--- src/rtl/pin_deser_pkg.sv ---
// Shared types and constants for the oversampling pin deserialiser.
// Lane FSM encoding and the default frame alignment word.
package pin_deser_pkg;

  typedef enum logic {
    HUNT = 1'b0,
    LOCK = 1'b1
  } lane_state_t;

  localparam logic [7:0] SYNC_DEF = 8'hA5;

endpackage

--- src/rtl/pin_deser_lane.sv ---
// One serial lane: synchroniser, edge-aligned phase counter, bit sampler,
// and HUNT/LOCK framing of W-bit words.
module pin_deser_lane
  import pin_deser_pkg::*;
#(
  parameter int unsigned W      = 8,
  parameter int unsigned OSR    = 4,
  parameter logic [W-1:0] SYNC  = W'(SYNC_DEF),
  parameter int unsigned MAXRUN = 16,
  localparam int unsigned PW    = $clog2(OSR)
) (
  input  logic          clk_i,
  input  logic          rst_i,
  input  logic          pin_i,
  output logic [W-1:0]  word_o,
  output logic          str_o,
  output logic [PW-1:0] ptime_o,
  output logic          locked_o
);

  localparam int unsigned BW = $clog2(W);
  localparam int unsigned RW = $clog2(MAXRUN + 1);
  localparam logic [PW-1:0] PH_MID = PW'(OSR / 2);
  localparam logic [PW-1:0] PH_MAX = PW'(OSR - 1);
  localparam logic [BW-1:0] B_MAX  = BW'(W - 1);
  localparam logic [RW-1:0] R_MAX  = RW'(MAXRUN);

  logic s1_q, s2_q, s3_q;
  logic edg, smp, run_hit;

  lane_state_t   state_q, state_d;
  logic [PW-1:0] ph_q, ph_d;
  logic [PW-1:0] ptime_q, ptime_d;
  logic [BW-1:0] bcnt_q, bcnt_d;
  logic [RW-1:0] run_q, run_d;
  logic [W-1:0]  shift_q, shift_d;
  logic [W-1:0]  word_q, word_d;
  logic          str_q, str_d;
  logic          locked_q;

  // Edge re-aligns the phase; a bit is taken mid-period only.
  assign edg = s2_q ^ s3_q;
  assign smp = !edg && (ph_q == PH_MID);

  always_comb begin
    ph_d    = (ph_q == PH_MAX) ? '0 : ph_q + 1'b1;
    ptime_d = ptime_q;
    run_d   = run_q;
    shift_d = shift_q;
    if (edg) begin
      ph_d    = '0;
      ptime_d = ph_q;
      run_d   = '0;
    end else if (smp) begin
      shift_d = {shift_q[W-2:0], s2_q};
      if (run_q != R_MAX) run_d = run_q + 1'b1;
    end
  end

  assign run_hit = (run_d == R_MAX);

  always_comb begin
    state_d = state_q;
    bcnt_d  = bcnt_q;
    word_d  = word_q;
    str_d   = 1'b0;
    unique case (state_q)
      HUNT: begin
        if (smp && shift_d == SYNC) begin
          state_d = LOCK;
          bcnt_d  = '0;
        end
      end
      LOCK: begin
        // A stuck line drops lock and abandons the partial word.
        if (run_hit) begin
          state_d = HUNT;
          bcnt_d  = '0;
        end else if (smp) begin
          if (bcnt_q == B_MAX) begin
            word_d = shift_d;
            str_d  = 1'b1;
            bcnt_d = '0;
          end else begin
            bcnt_d = bcnt_q + 1'b1;
          end
        end
      end
      default: state_d = HUNT;
    endcase
  end

  always_ff @(posedge clk_i or posedge rst_i) begin
    if (rst_i) begin
      s1_q     <= 1'b0;
      s2_q     <= 1'b0;
      s3_q     <= 1'b0;
      state_q  <= HUNT;
      ph_q     <= '0;
      ptime_q  <= '0;
      bcnt_q   <= '0;
      run_q    <= '0;
      shift_q  <= '0;
      word_q   <= '0;
      str_q    <= 1'b0;
      locked_q <= 1'b0;
    end else begin
      s1_q     <= pin_i;
      s2_q     <= s1_q;
      s3_q     <= s2_q;
      state_q  <= state_d;
      ph_q     <= ph_d;
      ptime_q  <= ptime_d;
      bcnt_q   <= bcnt_d;
      run_q    <= run_d;
      shift_q  <= shift_d;
      word_q   <= word_d;
      str_q    <= str_d;
      locked_q <= (state_d == LOCK);
    end
  end

  assign word_o   = word_q;
  assign str_o    = str_q;
  assign ptime_o  = ptime_q;
  assign locked_o = locked_q;

endmodule

--- src/rtl/pin_deser.sv ---
// Multi-lane oversampling deserialiser: NCH independent lanes packed
// side by side on the output buses.
module pin_deser
  import pin_deser_pkg::*;
#(
  parameter int unsigned NCH    = 2,
  parameter int unsigned W      = 8,
  parameter int unsigned OSR    = 4,
  parameter logic [W-1:0] SYNC  = W'(SYNC_DEF),
  parameter int unsigned MAXRUN = 16,
  localparam int unsigned PW    = $clog2(OSR)
) (
  input  logic              clk,
  input  logic              rst,
  input  logic [NCH-1:0]    pin_in,
  output logic [NCH*W-1:0]  word_out,
  output logic [NCH-1:0]    str,
  output logic [NCH*PW-1:0] ptime,
  output logic [NCH-1:0]    locked
);

  for (genvar n = 0; n < NCH; n++) begin : g_lane
    pin_deser_lane #(
      .W      (W),
      .OSR    (OSR),
      .SYNC   (SYNC),
      .MAXRUN (MAXRUN)
    ) u_lane (
      .clk_i    (clk),
      .rst_i    (rst),
      .pin_i    (pin_in[n]),
      .word_o   (word_out[n*W +: W]),
      .str_o    (str[n]),
      .ptime_o  (ptime[n*PW +: PW]),
      .locked_o (locked[n])
    );
  end

endmodule

--- config.mk ---
export PLATFORM = asap7
export DESIGN_NAME = pin_deser
export DESIGN_NICKNAME = d
export VERILOG_FILES = /design/src/rtl/pin_deser_pkg.sv /design/src/rtl/pin_deser_lane.sv /design/src/rtl/pin_deser.sv
export SDC_FILE = /design/constraint.sdc
export NUM_CORES = 1
export LEC_CHECK = 0
export BUFFER_PORTS_ARGS = -buffer_cell BUFx2_ASAP7_75t_R
export CAP_MARGIN = 20
export CELL_PAD_IN_SITES_DETAIL_PLACEMENT = 1
export CELL_PAD_IN_SITES_GLOBAL_PLACEMENT = 2
export CORE_MARGIN = 1.2
export CORE_UTILIZATION = 40
export CORNER = WC
export DETAILED_ROUTE_END_ITERATION = 7
export PLACE_DENSITY_LB_ADDON = 0.1
export SLEW_MARGIN = 20
export SYNTH_ARGS = -nofsm -noshare
export SYNTH_HDL_FRONTEND = slang
export SYNTH_SLANG_ARGS = --single-unit
--- constraint.sdc ---
# times in ps, capacitances in fF
create_clock -name clk -period 1480 [get_ports clk]
set_input_delay 296 -clock clk [delete_from_list [all_inputs] [get_ports clk]]
set_output_delay 296 -clock clk [all_outputs]
set_load 2 [all_outputs]
==> run summary, run 1 <==
Final Setup Violations: 0
simple-gate share of the synthesized area: 18.6%
Clk pin slew, worst setup/hold paths: 31 ps
core footprint: 114 µm²
Post-synth top cells: 66 x DFFASRHQNx1, 53 x INVx1, 36 x OA21x2
min cycle time layout: 601 ps
die width: 13.3 µm
status: finished, final reports clean
Cells after Synth: 323
arrival time worst endpoint: 305 ps
Compound-Gate Fraction of Synth Area: 16.9%
M2 WL: 351 µm
DRC: 0
wirelength, routed: 849 µm
#FFs+latches synth: 66
Logic pwr share: 22.2%
HPWL after detailed placement: 609 µm
first-pass GRT wire length: 1.41 mm
M3 wire length: 430 µm
synthesized cell area: 47.9 µm²
Cell variety after synth: 32
unrepaired setup endpoints after global routing: no
CTS max path bufs: 2
Post-synth ARST share: 100%
M4 Wirelength: 38 µm
final clock period utilization by the worst path: 40.6%
Final Max Slew Viols: 0
Final Hold Vio Count: 0
Warnings, synthesis: 1
area share of xor/xnor cells in the synthesized design: 3.71%
PortBufs: 27
Max VDD drop: 656 µV
CTS tree: done
number of iterations in the first detailed-routing pass: 3
register area share after synthesis: 52.3%
clk_skew: 6.09 ps
area share of fa/ha/maj cells after synthesis: 0%
Placed Cells incl. Taps: 473
DP Worst Slack: 899 ps
# IOs: 28
relative slew slack: 36.9%
vias per inst: 6.20
CP Class: register to primary output
Data required, critical path: 1184 ps
final hold slack: 69.3 ps
top fanout value on the critical path: 6
largest family of logic cells by synthesized area: simple AND/OR/NAND/NOR gates
synth top area cells: DFFASRHQNx1 52%, OA21x2 7.7%, INVx1 4.8%
Die H: 13.3 µm
n_diodes: 0
Main synth FF type: DFFASRHQNx1
power density over the cells: 1670 mW/mm²
Sw Share: 32.4%
fmax: 1660 MHz
Yosys top cell by area: DFFASRHQNx1
crit start category: register
final non-filler cell total: 488
Hold Crit Class: register to register
Detailed Route Iter0 Violations: 61
syn avg cell area: 0.148 µm²
setup bufs post-CTS: 0
Crit. End Element: primary output
ratio of cells with drive above 1 in the final layout: 26.6%
Final ANT Viol Nets: 0
die area: 178 µm²
Flop pwr share: 47.7%
Final GP Congestion: 0.514
TritonCTS Buffers: 9
Worst Max-Slew Pin Slew: 202 ps
switching power: 0.0000296 W
hold wc startpoint: g_lane[0].u_lane.s1_q
H-tree depth: 3
Crit path largest cell delay: 122 ps
nets@finish: 410
via count: 3028
Final WS setup: 879 ps
Starting Density: 41.9%
largest net degree at the start of global routing: 45
CTS sink count: 66
Setup Total Neg Slack: 0 ps
CP Launch Point: g_lane[0].u_lane.state_q
std cell rows: 39
worst skew pair latency: 90 ps
GRT overflow: 0
maxcap violations: 0
Resized cells post-CTS: 0
FILL cells: 740
total track usage: 6.03%
internal power component: 0.0000613 W
CP max-delay cell: DFFASRHQNx1
CP cell instances: INVx1, BUFx2
Leak: 542 nW
Area Overhead vs Synth: 14.6%
cell area after layout: 54.9 µm²
count leader, synth: DFFASRHQNx1
Area after DPL: 53.3 µm²
power share of the clock group: 30.1%
drt wl/cell: 1.74 µm
vias in the first global route: 2946
reg-to-reg startpoint: g_lane[0].u_lane.s2_q
CTS Hold Bufs: 0
root buffer cell: BUFx4
post-synth top area share: 52.3%
## final cells by class
class,instances,area (µm²),share of cell area [%]
tie cells,66,2.89,5.26
repair buffers,28,2.04,3.72
clock inverters,2,0.146,0.266
inverters,53,2.35,4.28
well taps,78,2.27,4.14
flip-flops and latches,66,25.0,45.6
clock buffers,13,1.41,2.58
multi-input cells,182,18.8,34.2
## registers in the layout, indices dropped and copies added, names as in the netlist
register and count:
g_lane.u_lane.shift_q 16, g_lane.u_lane.word_o 16, g_lane.u_lane.run_q 10, g_lane.u_lane.bcnt_q 6, g_lane.u_lane.ph_q 4, g_lane.u_lane.ptime_o 4
g_lane.u_lane.s1_q 2, g_lane.u_lane.s2_q 2, g_lane.u_lane.s3_q 2, g_lane.u_lane.state_q 2, g_lane.u_lane.str_o 2
## per-stage QoR
stage	util, %	total power, W
3_5_place_dp	46.7	0.0000648
2_1_floorplan	-	0.0000621
6_report	48.0	0.0000914
3_3_place_gp	46.7	0.0000647
4_1_cts	48.0	0.0000921
5_1_grt	48.0	0.0000952
## kinds of logic after synthesis
logic type / after synthesis
other cells: 1
simple gates: 94
xor+xnor: 11
buf+inv: 74
compound gates: 77
flops: 66
## cells in the final DEF (no fill, tap or decap), types with 4 or more instances in the layout
master / instances
OR4x1: 8
AO21x1: 18
TIEHIx1: 66
XNOR2x2: 5
BUFx4: 9
AND2x2: 12
OR3x1: 13
OA21x2: 36
AND3x1: 12
BUFx2: 30
XOR2x2: 5
OAI21x1: 8
AND4x1: 9
NOR2x1: 5
DFFASRHQNx1: 66
AOI21x1: 5
NAND2x1: 24
OR5x1: 4
INVx1: 52
## worst paths after layout
path	to	slack, ps	cells past startpoint
worst max-delay path	locked[0]	879	2
worst min-delay path	g_lane[0].u_lane.s2_q	69	1
worst max register to register	g_lane[0].u_lane.word_o[1]	899	6
worst min register to register	g_lane[0].u_lane.s2_q	69	1
max in group asynchronous	g_lane[1].u_lane.ptime_o[0]	1047	3
min in group asynchronous	g_lane[0].u_lane.shift_q[3]	254	2
## worst max-delay path: cells and delay by family (launching register included)
family,cells,cell delay (ps)
flip-flops,1,122
buffers and inverters,2,93
## power groups by stage
stage	Clock, W	Sequential [W]	Combinational, W
final	0.0000275	0.0000436	0.0000203
after global routing	0.0000294	0.0000441	0.0000218
after CTS	0.0000280	0.0000437	0.0000205
after detailed placement	0	0.0000445	0.0000204
after global placement	0	0.0000444	0.0000203
after floorplan	0	0.0000434	0.0000187
## routing by layer
layer	vias to the layer above	GRT usage [%]	part of all wire [%]
M2	1723	13.1	41
M3	109	12.1	51
M1	1164	-	-
M5	0	2.67	3.4
M4	32	1.66	4.5
M7	-	0	0
M6	0	0	0
Note: power is estimated with default switching activity, not from simulation.
==> run 2, diff against run 1 <==
- clock period: 1480 -> 585 ps (I/O delays scaled with it)
==> run 2 against run 1 <==
Net effect: sequential power rose to 2.5 times the previous value; sequential share of layout area shrank 1.2 points; first-iteration DRC count rose by 9.8%; utilization increased by 1.3 points; die area did not move; design area up 2.7%; largest cell class unchanged.
==> run summary, run 2 (same netlist as run 1, synthesis figures left out) <==
number of iterations in the first detailed-routing pass: 3 (unchanged)
die width: 13.3 µm (unchanged)
Die H: 13.3 µm (unchanged)
Final ANT Viol Nets: 0 (unchanged)
CTS Hold Bufs: 0 (unchanged)
CTS sink count: 66 (unchanged)
final clock period utilization by the worst path: 88.9%
PortBufs: 27 (unchanged)
core footprint: 114 µm² (unchanged)
HPWL after detailed placement: 606 µm (-0.44%)
CTS max path bufs: 2 (unchanged)
H-tree depth: 3 (unchanged)
GRT overflow: 0 (unchanged)
status: finished, final reports clean
Detailed Route Iter0 Violations: 67 (+9.8%)
Final Setup Violations: 0 (unchanged)
CP cell instances: OR4x1, OR4x1, XNOR2x1, OR4x1, BUFx2, AO21x1, OA21x2
drt wl/cell: 1.71 µm (-1.5%)
Resized cells post-CTS: 0 (unchanged)
wirelength, routed: 852 µm (+0.35%)
Crit. End Element: register
Setup Total Neg Slack: 0 ps (unchanged)
clk_skew: 5.61 ps (-0.483 ps)
CP max-delay cell: DFFASRHQNx1
Clk pin slew, worst setup/hold paths: 32 ps (about the same)
maxcap violations: 0 (unchanged)
FILL cells: 749 (+1.2%)
die area: 178 µm² (unchanged)
Final Hold Vio Count: 0 (unchanged)
# IOs: 28 (unchanged)
largest net degree at the start of global routing: 25 (-44%)
total track usage: 6.13% (+0.097 points)
DRC: 0 (unchanged)
top fanout value on the critical path: 10 (+4)
setup bufs post-CTS: 0 (unchanged)
Worst Max-Slew Pin Slew: 160 ps (-41.3 ps)
vias in the first global route: 3068 (+4.1%)
arrival time worst endpoint: 605 ps (+300 ps)
power density over the cells: 4400 mW/mm² (+160%)
Max VDD drop: 1730 µV (+160%)
Sw Share: 31.3% (-1.0 points)
Hold Crit Class: primary input to register
Starting Density: 41.9% (unchanged)
total power: 0.000248 W (+170%)
Area Overhead vs Synth: 17.8%
first-pass GRT wire length: 1.43 mm (+1.7%)
most frequent cells in the layout: 66 x DFFASRHQNx1, 66 x TIEHIx1, 52 x INVx1
Final GP Congestion: 0.492 (-4.3%)
fmax: 1920 MHz
Leak: 574 nW (+5.8%)
std cell rows: 39 (unchanged)
Crit path largest cell delay: 136 ps (+14 ps)
unrepaired setup endpoints after global routing: no
Crit path top cell by count: OR4x1
TritonCTS Buffers: 9 (unchanged)
Flop pwr share: 43.9% (-3.8 points)
Logic pwr share: 21.6% (-0.6 points)
CP Class: register to register
relative slew slack: 49.9% (+13 points)
nets@finish: 418 (+2.0%)
Data required, critical path: 670 ps (-514 ps)
root buffer cell: BUFx4
ratio of cells with drive above 1 in the final layout: 28.2% (+1.6 points)
via count: 3054 (+0.86%)
min cycle time layout: 520 ps
crit start category: register
worst skew pair latency: 90 ps (about the same)
switching power: 0.0000778 W (+160%)
n_diodes: 0 (unchanged)
Final Max Slew Viols: 0 (unchanged)
internal power component: 0.000170 W (+180%)
vias per inst: 6.14 (-0.97%)
power share of the clock group: 34.5% (+4.4 points)
CTS tree: done
## run 2: cell count changes in the layout (fill, tap and decap cells not counted)
cell | before | now
BUFx10 | 0 | 2
INVx5 | 0 | 1
BUFx16f | 0 | 1
BUFx2 | 30 | 33
BUFx3 | 0 | 1
INVx3 | 3 | 2
BUFx8 | 2 | 3
BUFx12f | 0 | 1
## run 2: final timing paths
| check | from | end | slack (ps) | depth (start not counted) |
|---|---|---|---|---|
| hold / removal | pin_in[1] | g_lane[1].u_lane.s1_q | 24 | 1 |
| min in group asynchronous | rst | g_lane[0].u_lane.shift_q[1] | 40 | 2 |
| hold reg to reg | g_lane[0].u_lane.s1_q | g_lane[0].u_lane.s2_q | 68 | 1 |
| max in group asynchronous | rst | g_lane[0].u_lane.word_o[5] | 452 | 3 |
| setup reg to reg | g_lane[0].u_lane.run_q[1] | g_lane[0].u_lane.word_o[1] | 65 | 7 |
| setup / recovery | g_lane[0].u_lane.run_q[1] | g_lane[0].u_lane.word_o[1] | 65 | 7 |
## run 2: power groups by stage
| stage | logic, W | registers (W) | clock network (W) |
|---|---|---|---|
| floorplan | 0.0000466 | 0.000110 | 0 |
| global placement | 0.0000523 | 0.000111 | 0 |
| detailed placement | 0.0000535 | 0.000111 | 0 |
| CTS | 0.0000540 | 0.000109 | 0.0000871 |
| global route | 0.0000573 | 0.000110 | 0.0000911 |
| finish | 0.0000536 | 0.000109 | 0.0000855 |
## run 2: worst max-delay path, delay by kind of cell, from the launching register on
kind                      cells  cell delay (ps)
xor gates and xnor gates      1               37
buffers and inverters         1               56
DFF                           1              136
AOI/OAI and AO/OA             2               68
and+or+nand+nor               3              216
## run 2: per-layer routing
layer  track usage, %  part of all wire (%)  up-vias  routed length [µm]
M7                  0                     0        -                   0
M5               2.85                   3.8        0                  32
M4               1.51                   4.1       32                  35
M3               12.4                    50       88                 429
M1                  -                     -     1181                   -
M2               13.3                    42     1753                 356
M6                  0                     0        0                   0
## run 2: area by class of cell
cell class | instances | area, µm² | area share, %
Clock buffer | 14 | 1.85 | 3.28
Clock inverter | 2 | 0.175 | 0.310
Inverter | 53 | 2.35 | 4.16
Multi-Input combinational cell | 182 | 18.8 | 33.3
Sequential cell | 66 | 25.0 | 44.4
Tap cell | 78 | 2.27 | 4.03
Tie cell | 66 | 2.89 | 5.12
Timing Repair Buffer | 36 | 3.08 | 5.46
## run 2: through the flow
stage               instance area, µm²  util (%)  instances  hold slack (ps)  setup WS, ps
floorplan                         50.7         -        388             67.2          88.9
global placement                  53.8      47.1        479             69.9          67.8
detailed placement                54.4      47.6        481             69.4          69.8
CTS                               56.4      49.3        497             20.7          65.6
global route                      56.4      49.3        497             16.0          51.7
finish                            56.4      49.3        497             24.4          64.9
